`config.mk`:
```
export PLATFORM = asap7
export DESIGN_NAME = approx_add_pipe
export DESIGN_NICKNAME = d
export VERILOG_FILES = /design/src/rtl/approx_pkg.sv /design/src/rtl/approx_add_core.sv /design/src/rtl/approx_add_pipe.sv
export SDC_FILE = /design/constraint.sdc
export NUM_CORES = 1
export LEC_CHECK = 0
export ABC_AREA = 1
export ABC_CLOCK_PERIOD_IN_PS = 380
export BUFFER_PORTS_ARGS = -buffer_cell BUFx2_ASAP7_75t_R
export CAP_MARGIN = 0
export CORE_UTILIZATION = 40
export CORNER = TC
export CTS_CLUSTER_SIZE = 8
export DETAILED_ROUTE_END_ITERATION = 6
export PLACE_DENSITY = 0.67
export SLEW_MARGIN = 20
export SYNTH_ARGS = -nofsm -noshare
export SYNTH_HDL_FRONTEND = slang
export SYNTH_SLANG_ARGS = --single-unit
```
`constraint.sdc`:
```
# times in ps, capacitances in fF
create_clock -name clk -period 380 [get_ports clk]
set_input_delay 19 -clock clk [delete_from_list [all_inputs] [get_ports clk]]
set_output_delay 19 -clock clk [all_outputs]
set_load 0.5 [all_outputs]
```
`src/rtl/approx_pkg.sv`:
```
// Shared definitions for the approximate-adder pipeline: mode encodings and
// a helper that turns an approximation width into a low-bit mask.
`timescale 1ns/1ps
package approx_pkg;

  typedef enum logic [1:0] {
    MODE_EXACT = 2'd0,
    MODE_LOA   = 2'd1,
    MODE_TRUNC = 2'd2,
    MODE_RSVD  = 2'd3
  } mode_e;

  // Mask with the low k bits set; k may be 0 (empty mask) up to 32.
  function automatic logic [32:0] low_mask(input int unsigned k);
    logic [32:0] one;
    one = 33'd1;
    return (one << k) - one;
  endfunction

endpackage

```
`src/rtl/approx_add_core.sv`:
```
// Combinational approximate adder (exact / lower-part-OR / truncated) with an
// exact reference sum and the absolute error between the two.
`timescale 1ns/1ps
module approx_add_core
  import approx_pkg::*;
#(
  parameter int WIDTH       = 8,
  parameter int APPROX_BITS = 3
) (
  input  logic [WIDTH-1:0] a_i,
  input  logic [WIDTH-1:0] b_i,
  input  mode_e            mode_i,
  output logic [WIDTH:0]   sum_o,
  output logic [WIDTH:0]   err_o
);

  // Index of the top approximated bit; clamped so K=0 never forms a[-1].
  localparam int KI = (APPROX_BITS > 0) ? APPROX_BITS - 1 : 0;
  localparam logic [32:0] MASK_FULL = low_mask(APPROX_BITS);
  localparam logic [WIDTH:0] LOW_MASK = MASK_FULL[WIDTH:0];

  logic [WIDTH:0] exact_sum;
  logic [WIDTH:0] a_hi;
  logic [WIDTH:0] b_hi;
  logic [WIDTH:0] hi_sum;
  logic [WIDTH:0] low_or;
  logic [WIDTH:0] approx_sum;
  logic           carry_in;

  // NOTE: every signal assigned in always_comb gets a value before any branch,
  // otherwise an unassigned path infers a latch.
  always_comb begin
    exact_sum  = {1'b0, a_i} + {1'b0, b_i};
    a_hi       = {1'b0, a_i} >> APPROX_BITS;
    b_hi       = {1'b0, b_i} >> APPROX_BITS;
    low_or     = ({1'b0, a_i} | {1'b0, b_i}) & LOW_MASK;
    carry_in   = 1'b0;
    approx_sum = exact_sum;

    if ((mode_i == MODE_LOA) && (APPROX_BITS > 0)) begin
      carry_in = a_i[KI] & b_i[KI];
    end
    hi_sum = a_hi + b_hi + {{WIDTH{1'b0}}, carry_in};

    case (mode_i)
      MODE_LOA:   approx_sum = (hi_sum << APPROX_BITS) | low_or;
      MODE_TRUNC: approx_sum = hi_sum << APPROX_BITS;
      default:    approx_sum = exact_sum;
    endcase

    sum_o = approx_sum;
    err_o = (approx_sum >= exact_sum) ? (approx_sum - exact_sum)
                                      : (exact_sum - approx_sum);
  end

endmodule

```
`src/rtl/approx_add_pipe.sv`:
```
// Two-stage elastic pipeline around approx_add_core, with running error
// statistics updated on each output handshake.
`timescale 1ns/1ps
module approx_add_pipe
  import approx_pkg::*;
#(
  parameter int WIDTH       = 8,
  parameter int APPROX_BITS = 3,
  parameter int SUM_W       = 24,
  parameter int CNT_W       = 16
) (
  input  logic             clk,
  input  logic             rst_n,
  input  logic             in_valid,
  output logic             in_ready,
  input  logic [WIDTH-1:0] in_a,
  input  logic [WIDTH-1:0] in_b,
  input  logic [1:0]       in_mode,
  output logic             out_valid,
  input  logic             out_ready,
  output logic [WIDTH:0]   out_sum,
  output logic [WIDTH:0]   out_err,
  input  logic             clear_stats,
  output logic [SUM_W-1:0] stat_sum_err,
  output logic [WIDTH:0]   stat_max_err,
  output logic [CNT_W-1:0] stat_count
);

  logic             rdy_q;
  logic             s1_valid_q;
  logic [WIDTH-1:0] s1_a_q;
  logic [WIDTH-1:0] s1_b_q;
  mode_e            s1_mode_q;
  logic             s2_valid_q;
  logic [WIDTH:0]   s2_sum_q;
  logic [WIDTH:0]   s2_err_q;

  logic [WIDTH:0]   core_sum;
  logic [WIDTH:0]   core_err;
  logic             s2_adv;
  logic             s1_adv;
  logic             accept;
  logic             out_hs;

  logic [SUM_W-1:0] stat_sum_q, stat_sum_d;
  logic [WIDTH:0]   stat_max_q, stat_max_d;
  logic [CNT_W-1:0] stat_cnt_q, stat_cnt_d;
  logic [SUM_W:0]   sum_ext;

  assign s2_adv    = !s2_valid_q || out_ready;
  assign s1_adv    = !s1_valid_q || s2_adv;
  // rdy_q keeps in_ready low in reset and for the cycle before the first edge.
  assign in_ready  = rdy_q && s1_adv;
  assign accept    = in_valid && in_ready;
  assign out_hs    = s2_valid_q && out_ready;

  assign out_valid    = s2_valid_q;
  assign out_sum      = s2_sum_q;
  assign out_err      = s2_err_q;
  assign stat_sum_err = stat_sum_q;
  assign stat_max_err = stat_max_q;
  assign stat_count   = stat_cnt_q;

  approx_add_core #(
    .WIDTH       (WIDTH),
    .APPROX_BITS (APPROX_BITS)
  ) u_core (
    .a_i    (s1_a_q),
    .b_i    (s1_b_q),
    .mode_i (s1_mode_q),
    .sum_o  (core_sum),
    .err_o  (core_err)
  );

  // NOTE: state registers use non-blocking assignments so every register
  // samples pre-edge values regardless of statement order.
  // NOTE: datapath registers are reset as well, so out_sum/out_err read zero
  // during reset instead of whatever was in flight.
  always_ff @(posedge clk or negedge rst_n) begin
    if (!rst_n) begin
      rdy_q      <= 1'b0;
      s1_valid_q <= 1'b0;
      s1_a_q     <= '0;
      s1_b_q     <= '0;
      s1_mode_q  <= MODE_EXACT;
      s2_valid_q <= 1'b0;
      s2_sum_q   <= '0;
      s2_err_q   <= '0;
    end else begin
      rdy_q <= 1'b1;
      if (s1_adv) begin
        s1_valid_q <= accept;
        if (accept) begin
          s1_a_q    <= in_a;
          s1_b_q    <= in_b;
          s1_mode_q <= mode_e'(in_mode);
        end
      end
      if (s2_adv) begin
        s2_valid_q <= s1_valid_q;
        if (s1_valid_q) begin
          s2_sum_q <= core_sum;
          s2_err_q <= core_err;
        end
      end
    end
  end

  // Clear wins over a same-cycle handshake; that sample is simply not counted.
  always_comb begin
    stat_sum_d = stat_sum_q;
    stat_max_d = stat_max_q;
    stat_cnt_d = stat_cnt_q;
    sum_ext    = {1'b0, stat_sum_q} + (SUM_W+1)'(s2_err_q);
    if (clear_stats) begin
      stat_sum_d = '0;
      stat_max_d = '0;
      stat_cnt_d = '0;
    end else if (out_hs) begin
      stat_sum_d = sum_ext[SUM_W] ? '1 : sum_ext[SUM_W-1:0];
      stat_cnt_d = (&stat_cnt_q) ? stat_cnt_q : stat_cnt_q + CNT_W'(1);
      if (s2_err_q > stat_max_q) begin
        stat_max_d = s2_err_q;
      end
    end
  end

  always_ff @(posedge clk or negedge rst_n) begin
    if (!rst_n) begin
      stat_sum_q <= '0;
      stat_max_q <= '0;
      stat_cnt_q <= '0;
    end else begin
      stat_sum_q <= stat_sum_d;
      stat_max_q <= stat_max_d;
      stat_cnt_q <= stat_cnt_d;
    end
  end

endmodule

```
`asap7_excerpts/config.mk`:
```
# Excerpt of asap7/config.mk
# A value set with ?= is a default, which the design's own settings replace.
export DONT_USE_CELLS          = *x1p*_ASAP7* *xp*_ASAP7*
export DONT_USE_CELLS          += SDF* ICG*
export IO_PLACER_H             ?= M4
export IO_PLACER_V             ?= M5
export PLACE_DENSITY ?= 0.60
export MIN_ROUTING_LAYER       ?= M2
export MIN_CLK_ROUTING_LAYER   ?= M4
export MAX_ROUTING_LAYER       ?= M7
```
`asap7_excerpts/tech.lef`:
```
# Excerpt of asap7/lef/asap7_tech_1x_201209.lef
LAYER M2
  TYPE ROUTING ;
  DIRECTION HORIZONTAL ;
  WIDTH 0.018 ;
  PITCH 0.045 0.036 ;
END M2
LAYER M3
  TYPE ROUTING ;
  DIRECTION VERTICAL ;
  PITCH 0.036 ;
  WIDTH 0.018 ;
END M3
LAYER M4
  TYPE ROUTING ;
  DIRECTION HORIZONTAL ;
  PITCH 0.048 ;
  WIDTH 0.024 ;
END M4
LAYER M5
  TYPE ROUTING ;
  DIRECTION VERTICAL ;
  PITCH 0.048 ;
  WIDTH 0.024 ;
END M5
LAYER M6
  TYPE ROUTING ;
  DIRECTION HORIZONTAL ;
  PITCH 0.064 ;
  WIDTH 0.032 ;
END M6
LAYER M7
  TYPE ROUTING ;
  DIRECTION VERTICAL ;
  PITCH 0.064 ;
  WIDTH 0.032 ;
  TYPE ROUTING ;
  DIRECTION VERTICAL ;
END M7
# Excerpt of asap7/lef/asap7sc7p5t_28_R_1x_220121a.lef
SITE asap7sc7p5t
  CLASS CORE ;
  SIZE 0.054 BY 0.270 ;
END asap7sc7p5t
```
`asap7_excerpts/setRC.tcl`:
```
# Excerpt of asap7/setRC.tcl
# Resistance in kohm and capacitance in fF, per um of wire. Final timing uses extracted values instead.
set_layer_rc -layer M2 -resistance 4.62311E-02 -capacitance 1.84542E-01
set_layer_rc -layer M3 -resistance 3.63251E-02 -capacitance 1.53955E-01
set_layer_rc -layer M4 -resistance 2.03083E-02 -capacitance 1.89434E-01
set_layer_rc -layer M5 -resistance 1.93005E-02 -capacitance 1.71593E-01
set_layer_rc -layer M6 -resistance 1.18619E-02 -capacitance 1.76146E-01
set_layer_rc -layer M7 -resistance 1.25311E-02 -capacitance 1.47030E-01
set_wire_rc -signal -resistance 3.23151E-02 -capacitance 1.73323E-01
set_wire_rc -clock -resistance 5.13971E-02 -capacitance 1.44549E-01
```
`asap7_excerpts/cells.lib`:
```
/* Excerpt of the cell library that the flow read, with its values unchanged. Cells: for some kinds
   of gate, the type with the most instances after synthesis of the first run. Some cells of the
   worst setup path after layout of the first run are included. Delay tables are given for some arcs
   of that path, cut to the rows and columns near its slews and loads. Of an arc's conditions, only
   those that set its delay on the path are kept. All files have the units and conditions of the
   first. Other cells, attributes and tables are omitted. */
/* asap7/lib/NLDM/asap7sc7p5t_AO_RVT_TT_nldm_211120.lib.gz */
library (asap7sc7p5t_AO_RVT_TT_nldm_211120) {
  delay_model : table_lookup;
  capacitive_load_unit (1,ff);
  leakage_power_unit : "1pW";
  time_unit : "1ps";
  voltage_unit : "1V";
  nom_temperature : 25;
  nom_voltage : 0.7;
  operating_conditions (PVT_0P7V_25C) {
    process : 1;
    temperature : 25;
    voltage : 0.7;
  }
  lu_table_template (delay_template_7x7_x1) {
    variable_1 : input_net_transition;
    variable_2 : total_output_net_capacitance;
  }
  cell (AO21x1_ASAP7_75t_R) {
    area : 0.08748;
    leakage_power () {
      value : 121.333;
    }
    pin (Y) {
      direction : output;
      function : "(A1 * A2) + (B)";
      max_capacitance : 46.08;
    }
    pin (A1) {
      direction : input;
      capacitance : 0.556025;
    }
    pin (A2) {
      direction : input;
      capacitance : 0.57002;
    }
    pin (B) {
      direction : input;
      capacitance : 0.570737;
    }
  }
  cell (AOI21x1_ASAP7_75t_R) {
    area : 0.11664;
    pin (Y) {
      direction : output;
      function : "(!A1 * !B) + (!A2 * !B)";
      max_capacitance : 23.04;
      timing () {
        related_pin : "A2";
        timing_sense : negative_unate;
        timing_type : combinational;
        cell_rise (delay_template_7x7_x1) {
          index_1 ("20, 40");
          index_2 ("0.72, 1.44");
          values ( \
            "14.1163, 17.1697", \
            "17.6764, 21.3561" \
          );
        }
      }
    }
    pin (A1) {
      direction : input;
      capacitance : 1.11252;
    }
    pin (A2) {
      direction : input;
      capacitance : 0.963289;
    }
    pin (B) {
      direction : input;
      capacitance : 1.13437;
    }
  }
}
/* asap7/lib/NLDM/asap7sc7p5t_INVBUF_RVT_TT_nldm_220122.lib.gz */
library (asap7sc7p5t_INVBUF_RVT_TT_nldm_211120) {
  lu_table_template (delay_template_7x7_x1) {
    variable_1 : input_net_transition;
    variable_2 : total_output_net_capacitance;
  }
  cell (INVx1_ASAP7_75t_R) {
    area : 0.04374;
    leakage_power () {
      value : 51.1588;
    }
    pin (Y) {
      direction : output;
      function : "!A";
      max_capacitance : 46.08;
      timing () {
        related_pin : "A";
        timing_sense : negative_unate;
        timing_type : combinational;
        cell_fall (delay_template_7x7_x1) {
          index_1 ("20, 40, 80");
          index_2 ("1.44, 2.88");
          values ( \
            "13.3743, 18.4017", \
            "17.8226, 24.5832", \
            "23.7179, 33.1966" \
          );
        }
      }
    }
    pin (A) {
      direction : input;
      capacitance : 0.619928;
    }
  }
}
/* asap7/lib/NLDM/asap7sc7p5t_SEQ_RVT_TT_nldm_220123.lib */
library (asap7sc7p5t_SEQ_RVT_TT_nldm_220123) {
  lu_table_template (delay_template_7x7) {
    variable_1 : input_net_transition;
    variable_2 : total_output_net_capacitance;
  }
  cell (DFFASRHQNx1_ASAP7_75t_R) {
    area : 0.37908;
    leakage_power () {
      value : 288.555;
    }
    pin (QN) {
      direction : output;
      function : "IQN";
      max_capacitance : 46.08;
      timing () {
        related_pin : "CLK";
        timing_sense : non_unate;
        timing_type : rising_edge;
        cell_rise (delay_template_7x7) {
          index_1 ("20, 40");
          index_2 ("1.44, 2.88");
          values ( \
            "61.5683, 70.0939", \
            "67.1315, 75.668" \
          );
        }
      }
    }
    pin (CLK) {
      direction : input;
      capacitance : 0.462899;
    }
    pin (D) {
      direction : input;
      capacitance : 0.561679;
    }
    pin (RESETN) {
      direction : input;
      capacitance : 0.73979;
    }
    pin (SETN) {
      direction : input;
      capacitance : 1.07945;
    }
    ff (IQN,IQNN) {
      clear : "!SETN";
      clocked_on : "CLK";
      next_state : "!D";
      preset : "!RESETN";
    }
  }
}
/* asap7/lib/NLDM/asap7sc7p5t_SIMPLE_RVT_TT_nldm_211120.lib.gz */
library (asap7sc7p5t_SIMPLE_RVT_TT_nldm_211120) {
  lu_table_template (delay_template_7x7_x1) {
    variable_1 : input_net_transition;
    variable_2 : total_output_net_capacitance;
  }
  cell (FAx1_ASAP7_75t_R) {
    area : 0.20412;
    pin (CON) {
      direction : output;
      function : "(!A * !B) + (!A * !CI) + (!B * !CI)";
      max_capacitance : 46.08;
      timing () {
        related_pin : "CI";
        timing_sense : negative_unate;
        timing_type : combinational;
        when : "(!A * B)";
        cell_rise (delay_template_7x7_x1) {
          index_1 ("10, 20, 40");
          index_2 ("0.72, 1.44, 2.88, 5.76");
          values ( \
            "20.0723, 25.8776, 37.3081, 60.1437", \
            "23.0903, 28.9828, 40.3977, 63.193", \
            "29.4827, 35.5839, 47.0042, 69.6555" \
          );
        }
      }
    }
    pin (SN) {
      direction : output;
      function : "(A * B * !CI) + (A * !B * CI) + (!A * B * CI) + (!A * !B * !CI)";
      max_capacitance : 46.08;
    }
    pin (A) {
      direction : input;
      capacitance : 1.82696;
    }
    pin (B) {
      direction : input;
      capacitance : 1.99671;
    }
    pin (CI) {
      direction : input;
      capacitance : 1.49446;
    }
  }
  cell (NAND2x1_ASAP7_75t_R) {
    area : 0.08748;
    leakage_power () {
      value : 91.2355;
    }
    pin (Y) {
      direction : output;
      function : "(!A) + (!B)";
      max_capacitance : 46.08;
    }
    pin (A) {
      direction : input;
      capacitance : 0.990183;
    }
    pin (B) {
      direction : input;
      capacitance : 0.990331;
    }
  }
  cell (NOR2x1_ASAP7_75t_R) {
    area : 0.08748;
    leakage_power () {
      value : 82.0628;
    }
    pin (Y) {
      direction : output;
      function : "(!A * !B)";
      max_capacitance : 46.08;
    }
    pin (A) {
      direction : input;
      capacitance : 1.00136;
    }
    pin (B) {
      direction : input;
      capacitance : 1.01718;
    }
  }
}
```
Cells and area after synthesis of the first run, for the excerpt's cell types --
Instances and area:
- INVx1 | count 100, total area 4.374 um^2
- NOR2x1 | count 98, total area 8.573 um^2
- DFFASRHQNx1 | count 79, total area 29.947 um^2
- NAND2x1 | count 63, total area 5.511 um^2
- AO21x1 | count 42, total area 3.674 um^2
- AOI21x1 | count 41, total area 4.782 um^2
- FAx1 | count 4, total area 0.816 um^2
- types not in the excerpt (31) | count 202, total area 23.313 um^2
- total | count 629, total area 80.992 um^2

Slew, load and delay along the final worst setup path of the first run --
Loads are pin plus wire capacitance. Wire resistance can move a delay away from a plain table lookup.
Start of the path: kind reg2reg, clock arrival at the launching flip-flop 62.2 ps
Arc by arc:
- DFFASRHQNx1 | arc CLK -> QN, edge in and out rise -> rise, input wire delay 0.0 ps, input slew 22.0 ps, load capacitance 2.53 fF, cell delay 68.5 ps
- NOR2x1 | arc A -> Y, edge in and out rise -> fall, input wire delay 0.1 ps, input slew 36.6 ps, load capacitance 3.57 fF, cell delay 29.1 ps
- FAx1 | arc CI -> CON, edge in and out fall -> rise, input wire delay 0.4 ps, input slew 34.3 ps, load capacitance 0.72 fF, cell delay 27.7 ps
- INVx1 | arc A -> Y, edge in and out rise -> fall, input wire delay 0.1 ps, input slew 38.7 ps, load capacitance 2.57 fF, cell delay 22.7 ps
- FAx1 | arc CI -> CON, edge in and out fall -> rise, input wire delay 0.1 ps, input slew 26.4 ps, load capacitance 2.40 fF, cell delay 38.6 ps
- FAx1 | arc CON -> SN, edge in and out rise -> fall, input wire delay 0.0 ps, input slew 61.2 ps, load capacitance 1.38 fF, cell delay 26.6 ps
- INVx1 | arc A -> Y, edge in and out fall -> rise, input wire delay 0.1 ps, input slew 45.6 ps, load capacitance 1.23 fF, cell delay 20.1 ps
- AND3x1 | arc B -> Y, edge in and out rise -> rise, input wire delay 0.1 ps, input slew 22.7 ps, load capacitance 2.42 fF, cell delay 35.0 ps
- AOI21x1 | arc B -> Y, edge in and out rise -> fall, input wire delay 0.1 ps, input slew 28.5 ps, load capacitance 2.22 fF, cell delay 17.6 ps
- AOI21x1 | arc A2 -> Y, edge in and out fall -> rise, input wire delay 0.2 ps, input slew 22.3 ps, load capacitance 0.89 fF, cell delay 15.2 ps
- XOR2x2 | arc A -> Y, edge in and out rise -> fall, input wire delay 0.1 ps, input slew 17.1 ps, load capacitance 0.99 fF, cell delay 28.7 ps
- OAI21x1 | arc A2 -> Y, edge in and out fall -> rise, input wire delay 0.0 ps, input slew 10.2 ps, load capacitance 0.63 fF, cell delay 11.4 ps
At the end point: data arrival time 404.7 ps, required time 421.8 ps, slack 17.1 ps

==> results of run 1 <==
sequential cells by signal, summed over array words and instances, names as in the netlist:
register,flops
stat_sum_err,24
stat_count,16
out_sum,9
s1_a_q,8
s1_b_q,8
stat_max_err,5
out_err,4
s1_mode_q,2
out_valid,1
rdy_q,1
s1_valid_q,1
stage by stage:
step / hold slack, ps / utilization [%] / total power [mW] / setup WS (ps) / cells
finish: 3.57 / 49.0 / 0.734 / 17.1 / 943
floorplan: -2.16 / - / 0.516 / 34.0 / 712
CTS: 0.772 / 49.0 / 0.743 / 16.0 / 943
global route: 0.197 / 49.0 / 0.770 / 2.45 / 943
global placement: 43.5 / 46.7 / 0.582 / 22.2 / 888
detailed placement: 43.7 / 46.7 / 0.583 / 18.6 / 888
cell families (layout without fill, tap and decap cells):
group	count (synthesis)	in the layout
compound gates	160	160
simple gates	230	230
xor+xnor	19	19
buf+inv	134	261
flops	79	79
fa+ha+maj	5	5
other cells	2	85
power groups by stage:
stage          registers [mW]  logic, mW  clock network (mW)
6_report                0.262      0.320               0.152
5_1_grt                 0.265      0.340               0.165
4_1_cts                 0.262      0.324               0.157
3_5_place_dp            0.268      0.316                   0
3_3_place_gp            0.268      0.315                   0
2_1_floorplan           0.263      0.252                   0
layer usage:
layer  routed length (microns)  vias up
M1                           -     2316
M2                         605     3161
M3                         798      231
M4                         101       55
M5                          43        0
M6                           0        0
M7                           0        -
Yosys cell counts (all sizes together) (5+ instances only):
cell	number	area (sq um)
NAND3	11	2.03
OAI21	31	3.62
OR2	5	0.437
OAI22	19	2.77
AND2	15	1.31
AOI21	41	4.78
OR3	6	0.525
BUF	29	2.26
INV	105	4.68
NOR3	5	0.933
AND3	19	1.66
OA21	14	1.43
NAND2	64	5.66
AO21	43	3.78
DFFASRHQN	79	29.9
XOR2	14	2.25
XNOR2	5	0.802
NOR2	100	8.86
cell type report:
cell class / count / area, sq um
Clock buffer: 14 / 1.55
Fill cell: 1104 / 102
Inverter: 105 / 4.68
Multi-Input combinational cell: 414 / 44.0
Sequential cell: 79 / 29.9
Tap cell: 104 / 3.03
Tie cell: 85 / 3.72
Timing Repair Buffer: 142 / 10.8
critical path, stage by stage (launching register included):
cell         delay [ps]
DFFASRHQNx1          69
NOR2x1               29
FAx1                 28
INVx1                23
FAx1                 65
INVx1                20
AND3x1               35
AOI21x1              18
AOI21x1              15
XOR2x2               29
OAI21x1              11
how the worst max path moves through the flow:
stage | start | to | depth (start not counted)
6_report | s1_b_q[0] | out_err[1] | 10
5_1_grt | s1_b_q[0] | out_err[1] | 10
3_3_place_gp | s1_b_q[0] | out_err[1] | 10
3_5_place_dp | s1_b_q[0] | out_err[1] | 10
2_1_floorplan | s1_b_q[0] | out_err[1] | 10
4_1_cts | s1_b_q[0] | out_err[1] | 10
==> qor.yml, run 1 <==
route:
  vias: 5763
  first_iter_violations: 111
  wl_microns: 1550
  drt_first_pass_iters: 4
  wl_per_cell_microns: 1.64
  vias_per_cell: 6.11
  drcViolationCount: 0
  ant_nets: 0
floorplanning:
  dieHeight_microns: 16.2
  start_util_pct: 40.6
  core_sq_um: 199
  fp-row-count: 52
  die_width_microns: 16.2
  die-area_sq_um: 263
  num_io_pins: 92
finish:
  antenna_cells: 0
  drive_above_1_share_pct: 26.7
  final_cell_mix: "BUFx2 (130), INVx1 (100), NOR2x1 (98), TIEHIx1 (80), DFFASRHQNx1 (79)"
  fin_area_sq_um: 97.7
  area_delta_synth_final_pct: 20.7
  layout.nets: 863
  layout.cells.most_common: "BUFx2"
pwr:
  p_leak_nw: 66.9
  power_switching_mw: 0.288
  powerDensity_nw_per_um2: 7510
  intPower_mw: 0.446
  pwr-share-clk_pct: 20.8
  seq_power_share_pct: 35.7
  pwr-share-comb_pct: 43.6
  switching_share_pct: 39.2
  ir_drop_uv: 2140
synth:
  synth_comb_area_leader: "simple AND/OR/NAND/NOR gates"
  synth-adder-area-share_pct: 1.17
  ys_seq_area_share_pct: 37.0
  avgSynthCellArea_sq_um: 0.129
  synthFlopType: "DFFASRHQNx1"
  synth-xor-area-share_pct: 3.76
  ys_warn_count: 1
  async_flop_share_pct: 100
  synthCells: 629
  synth_area_sq_um: 81.0
  synth.distinct_cells: 38
  synth-simple-area-share_pct: 27.1
  yosys_register_bits: 79
  synth_compound_gate_area_share_pct: 22.3
timing:
  rsz0062_at_grt: "false"
  relSlewSlack_pct: 49.2
  max_freq_ghz: 2.76
  hold_violations: 0
  fin_worst_skew_ps: 4.56
  finalMaxSlewViolations: 0
  tns_ps: 0
  post-route-period-util_pct: 95.5
  tightestPinTransition_ps: 163
  setup-violations-final: 0
  finalCriticalPeriod_ps: 363
worst_hold_path:
  hp-start: "out_ready"
  min_to: "out_valid"
  hold-path-cell-count: 4
  hold_class: "in -> reg"
placement:
  gp_congestion: 0.556
  placed_area_sq_um: 93.2
  place.port_buffers: 86
  place_hpwl_microns: 1180
clock_network:
  cts_buffers: 9
  postCtsSetupBuffers: 0
  cts_tree: "done"
  cts-hold-fix-buffers: 41
  clock-sinks: 79
  clkLatencyLatePin_ps: 64
  clk_path_buf_depth: 2
  cts_root_buf: "BUFx4"
  clkTransAtPathRegs_ps: 23
  htree_levels: 3
  ctsResizeCount: 0
critical_path:
  crit_arrival_ps: 405
  end_kind: "register"
  required_ps: 422
  r2r-end: "out_err[1]"
  rr_startpoint: "s1_b_q[0]"
  r2r_slack_ps: 17
  crit_path_max_fanout: 4
  crit_type: "reg -> reg"
  ff2ff_path_depth: 10
  startpoint_type: "register"
global_route:
  first_global_vias: 5397
  m4_usage_pct: 1.96
  grt_first_pass_wirelength_microns: 2580
  gr-total-overflow: 0
  gr-usage-m3_pct: 15.4
  grt_usage_pct: 7.49
  use_m2_pct: 17.1
  busiest_layer: "M2"
  grt_max_degree: 45
job:
  max_cap_violations: 0
status:
  status: "completed"
(Power assumes the default switching activity.)
==> run 2, diff against run 1 <==
--- a/config.mk
+++ b/config.mk
@@ -11,6 +11,7 @@
 export CAP_MARGIN = 0
 export CORE_UTILIZATION = 40
 export CORNER = TC
+export CTS_BUF_LIST = BUFx16f_ASAP7_75t_R
 export CTS_CLUSTER_SIZE = 8
 export DETAILED_ROUTE_END_ITERATION = 6
 export PLACE_DENSITY = 0.67
==> run 2 against run 1 <==
Effect of this change: sequential power barely moved; register-to-register slack barely moved; worst setup slack got worse by 0.49 ps.
==> qor.yml, run 2 (synthesized netlist as in run 1, its figures left out) <==
route:
  m4_length_microns: 105
  ant_nets: 0
  vias_per_cell: 6.21
  wl_per_cell_microns: 1.68
  drcViolationCount: 0
  drt-m2-wl_microns: 610
  vias: 5713
  wl_microns: 1540
  first_iter_violations: 118
  wl_m3_microns: 780
  drt_first_pass_iters: 4
finish:
  area_delta_synth_final_pct: 20.6
  layout.nets: 840
  drive_above_1_share_pct: 24.3
  antenna_cells: 0
  layout.cells.most_common: "BUFx2"
  final_cell_mix: "BUFx2 (104), INVx1 (103), NOR2x1 (98), TIEHIx1 (80), DFFASRHQNx1 (79)"
  fin_area_sq_um: 97.7
  largest_reg_flops: 24
timing:
  rsz0062_at_grt: "false"
  setup-violations-final: 0
  hold_violations: 0
  fin_worst_skew_ps: 3.53
  tightestPinTransition_ps: 180
  finalMaxSlewViolations: 0
  tns_ps: 0
  post-route-period-util_pct: 95.6
  relSlewSlack_pct: 43.6
  max_freq_ghz: 2.75
  finalCriticalPeriod_ps: 363
clock_network:
  clkLatencyLatePin_ps: 48
  ctsResizeCount: 0
  clkTransAtPathRegs_ps: 11
  cts_root_buf: "BUFx16f"
  cts_tree: "done"
  clk_path_buf_depth: 2
  cts_buffers: 9
  clock-sinks: 79
  htree_levels: 3
floorplanning:
  dieHeight_microns: 16.2
  die_width_microns: 16.2
  start_util_pct: 40.6
  core_sq_um: 199
  num_io_pins: 92
  die-area_sq_um: 263
  fp-row-count: 52
status:
  status: "completed"
critical_path:
  r2r-end: "out_err[1]"
  crit_type: "reg -> reg"
  startpoint_type: "register"
  end_kind: "register"
  crit_path_max_fanout: 4
  crit_arrival_ps: 386
  r2r_slack_ps: 17
  ff2ff_path_depth: 10
  required_ps: 403
  rr_startpoint: "s1_b_q[0]"
placement:
  place.port_buffers: 86
  place_hpwl_microns: 1180
  placed_area_sq_um: 93.2
  gp_congestion: 0.556
worst_hold_path:
  hold_class: "in -> async"
job:
  max_cap_violations: 0
pwr:
  powerDensity_nw_per_um2: 8640
  p_leak_nw: 68.2
  ir_drop_uv: 2880
global_route:
  grt_first_pass_wirelength_microns: 2560
  gr-total-overflow: 0
  grt_max_degree: 45
  grt_usage_pct: 7.43
  first_global_vias: 5255
## run 2: cell types whose count changed in the layout (fill, tap and decap cells not counted), sizes merged
cell	delta
BUF	-28
INV	+5
## run 2: per-layer routing
layer | GRT usage (%) | part of all wire (%)
M7 | 0 | 0
M6 | 0 | 0
M5 | 2.09 | 2.9
M4 | 1.93 | 6.8
M3 | 15.0 | 51
M2 | 17.2 | 40
## run 2: what timing repair did
action | CTS | global route
hold buffers | 18 | 0
endpoints found under the hold margin | 18 | 0
setup buffers | 0 | 0
## run 2: worst max-delay path: stages (launching register included)
cell         delay, ps
DFFASRHQNx1         65
NOR2x1              29
FAx1                28
INVx1               23
FAx1                65
INVx1               20
AND3x1              35
AOI21x1             18
AOI21x1             15
XOR2x2              29
OAI21x1             11
## run 2: worst max path at each step
stage,endpoint,from,cells after the start
finish,out_err[1],s1_b_q[0],10
global route,out_err[1],s1_b_q[0],10
CTS,out_err[1],s1_b_q[0],10
detailed placement,out_err[1],s1_b_q[0],10
global placement,out_err[1],s1_b_q[0],10
floorplan,out_err[1],s1_b_q[0],10
## run 2: area by class of cell
| class | instances | area, sq um |
|---|---|---|
| Multi-Input combinational cell | 414 | 44.0 |
| Clock inverter | 5 | 0.248 |
| Clock buffer | 9 | 2.89 |
| Fill cell | 1104 | 102 |
| Timing Repair Buffer | 119 | 9.13 |
| Tie cell | 85 | 3.72 |
| Inverter | 105 | 4.68 |
| Tap cell | 104 | 3.03 |
| Sequential cell | 79 | 29.9 |
## run 2: where the power goes
| part | total [mW] | internal (mW) | switching, mW |
|---|---|---|---|
| combinational | 0.316 | 0.144 | 0.172 |
| clock | 0.264 | 0.165 | 0.0991 |
| sequential | 0.264 | 0.229 | 0.0353 |
| total | 0.844 | 0.538 | 0.306 |
## run 2: per-stage QoR
stage / hold WS (ps) / total power, mW / worst slack [ps] / cells / utilization (%)
5_1_grt: 4.99 / 0.881 / 0.272 / 920 / 49.0
4_1_cts: 3.05 / 0.853 / 14.8 / 920 / 49.0
6_report: 2.22 / 0.844 / 16.6 / 920 / 49.0
3_3_place_gp: 43.5 / 0.582 / 22.2 / 888 / 46.7
2_1_floorplan: -2.16 / 0.516 / 34.0 / 712 / -
3_5_place_dp: 43.7 / 0.583 / 18.6 / 888 / 46.7
==> run 3, diff against run 2 <==
--- a/config.mk
+++ b/config.mk
@@ -6,9 +6,10 @@
 export NUM_CORES = 1
 export LEC_CHECK = 0
 export ABC_AREA = 1
-export ABC_CLOCK_PERIOD_IN_PS = 380
+export ABC_CLOCK_PERIOD_IN_PS = 432
 export BUFFER_PORTS_ARGS = -buffer_cell BUFx2_ASAP7_75t_R
 export CAP_MARGIN = 0
+export CORE_ASPECT_RATIO = 1.75
 export CORE_UTILIZATION = 40
 export CORNER = TC
 export CTS_BUF_LIST = BUFx16f_ASAP7_75t_R
==> constraint.sdc (replaced) <==
# times in ps, capacitances in fF
create_clock -name clk -period 432 [get_ports clk]
set_input_delay 21.6 -clock clk [delete_from_list [all_inputs] [get_ports clk]]
set_output_delay 21.6 -clock clk [all_outputs]
set_load 0.5 [all_outputs]
==> run 3 against run 2 <==
Effect of this change: the flow now finishes with violations (hold timing); via count down 1.9%; combinational power shrank 15%; sequential share of layout area shrank 0.059 points; clock-buffer cell count is the same; worst setup slack improved by 48 ps; hold slack worse by 2.8 ps; die area increased by 0.85%; largest power group unchanged.
==> qor.yml, run 3 (synthesized netlist as in run 1, its figures left out) <==
finish:
  final_cell_mix: "BUFx2 (104), INVx1 (100), NOR2x1 (98), TIEHIx1 (80), DFFASRHQNx1 (79)"
  seq_area_sq_um: 29.9
  fin_area_sq_um: 97.8
  multiInputGateArea_sq_um: 44.0
  drive_above_1_share_pct: 23.9
  area_delta_synth_final_pct: 20.8
  largest_reg_flops: 24
  final_cells: 946
  layout.cells.most_common: "BUFx2"
  layout.nets: 833
  antenna_cells: 0
  num-fill-cells: 1058
critical_path:
  crit_type: "reg -> reg"
  crit_path_max_incr_delay_ps: 67
  required_ps: 454
  r2r_slack_ps: 65
  crit_chain: "NOR2x1, FAx1, INVx1, FAx1, INVx1, AND3x1, AOI21x1, AOI21x1, XOR2x2, OAI21x1"
  startpoint_type: "register"
  crit_arrival_ps: 389
  critPathSlowestCell: "FAx1"
  end_kind: "register"
  crit_path_max_fanout: 4
floorplanning:
  core_sq_um: 199
  die_width_microns: 12.8
  start_util_pct: 40.7
  dieHeight_microns: 20.8
  num_io_pins: 92
  fp-row-count: 69
  die-area_sq_um: 266
clock_network:
  cts-hold-fix-buffers: 18
  cts_buffers: 9
  clkTransAtPathRegs_ps: 11
  cts_root_buf: "BUFx16f"
  ctsResizeCount: 0
  clk_path_buf_depth: 2
  clkLatencyLatePin_ps: 48
  cts_tree: "done"
  clock-sinks: 79
  htree_levels: 3
  postCtsSetupBuffers: 0
route:
  drcViolationCount: 0
  wl_microns: 1590
  vias_per_cell: 5.92
  vias: 5604
  ant_nets: 0
  first_iter_violations: 127
  drt_first_pass_iters: 4
  wl_per_cell_microns: 1.68
timing:
  fin_worst_skew_ps: 3.67
  finalCriticalPeriod_ps: 367
  timing.final.ws_setup_ps: 64.8
  rsz0062_at_grt: "false"
  setup-violations-final: 0
  finalMaxSlewViolations: 0
  relSlewSlack_pct: 46.4
  max_freq_ghz: 2.72
  hold_violations: 2
  hold_slack_ps: -0.549
  tightestPinTransition_ps: 172
  post-route-period-util_pct: 85.0
  tns_ps: 0
global_route:
  grt_usage_pct: 7.48
  grt_max_degree: 80
  grt_first_pass_wirelength_microns: 2570
  gr-total-overflow: 0
  first_global_vias: 5467
pwr:
  ir_drop_uv: 2900
  powerDensity_nw_per_um2: 7550
  p_leak_nw: 66.6
  p_total_mw: 0.739
placement:
  place.port_buffers: 86
  place_hpwl_microns: 1230
  place_ws_ps: 66.6
  gp_congestion: 0.521
  placed_area_sq_um: 93.4
  dp_cells: 915
status:
  failed_checks: "hold timing"
  status: "finished, violations left"
worst_hold_path:
  hold_class: "in -> async"
job:
  max_cap_violations: 0
[run 3: cell types whose count changed in the layout (fill, tap and decap cells not counted)]
cell,before,now
BUFx3,11,7
BUFx6f,4,1
INVx1,103,100
INVx2,6,8
[run 3: worst paths after layout]
kind / start / end / depth (start not counted)
worst max-delay path: s1_a_q[0] / out_err[1] / 10
worst min-delay path: rst_n / stat_sum_err[3] / 2
worst max register to register: s1_a_q[0] / out_err[1] / 10
worst min register to register: stat_max_err[2] / stat_max_err[2] / 1
max in group asynchronous: rst_n / stat_count[2] / 2
min in group clk: out_ready / out_valid / 3
[run 3: where the power goes]
group | leakage [nW] | switching (mW) | internal [mW]
Clock | 4.81 | 0.0881 | 0.145
Sequential | 12.6 | 0.0349 | 0.201
Combinational | 49.2 | 0.147 | 0.123
[run 3: worst max-delay path, delay by kind of cell, from the launching register on]
family,cells,cell delay (ps)
AO/OA/AOI/OAI,3,45
XOR/XNOR,1,29
adder cells (fa/ha/maj),2,95
buffers and inverters,2,43
flip-flops,1,65
AND/OR/NAND/NOR,2,63
[run 3: layer usage]
metal	share of wire [%]	global-route usage (%)	wire length, microns
M4	6.8	1.99	108
M7	0	0	0
M2	32	14.1	515
M6	0	0	0
M5	2.9	2.25	46
M3	58	17.6	916
[run 3: metrics by stage]
stage          hold WS, ps  util (%)
2_1_floorplan        0.437         -
3_3_place_gp          46.2      46.9
3_5_place_dp          46.3      46.9
4_1_cts               2.24      49.1
5_1_grt              0.425      49.1
6_report            -0.549      49.1
[run 3: layout make-up]
type | count | share of cell area [%]
clock buffer | 9 | 2.95
sequential | 79 | 30.6
tie | 85 | 3.80
clock inverter | 4 | 0.238
multi-input combinational | 414 | 45.0
tap | 138 | 4.11
timing repair buffer | 112 | 8.52
inverter | 105 | 4.78
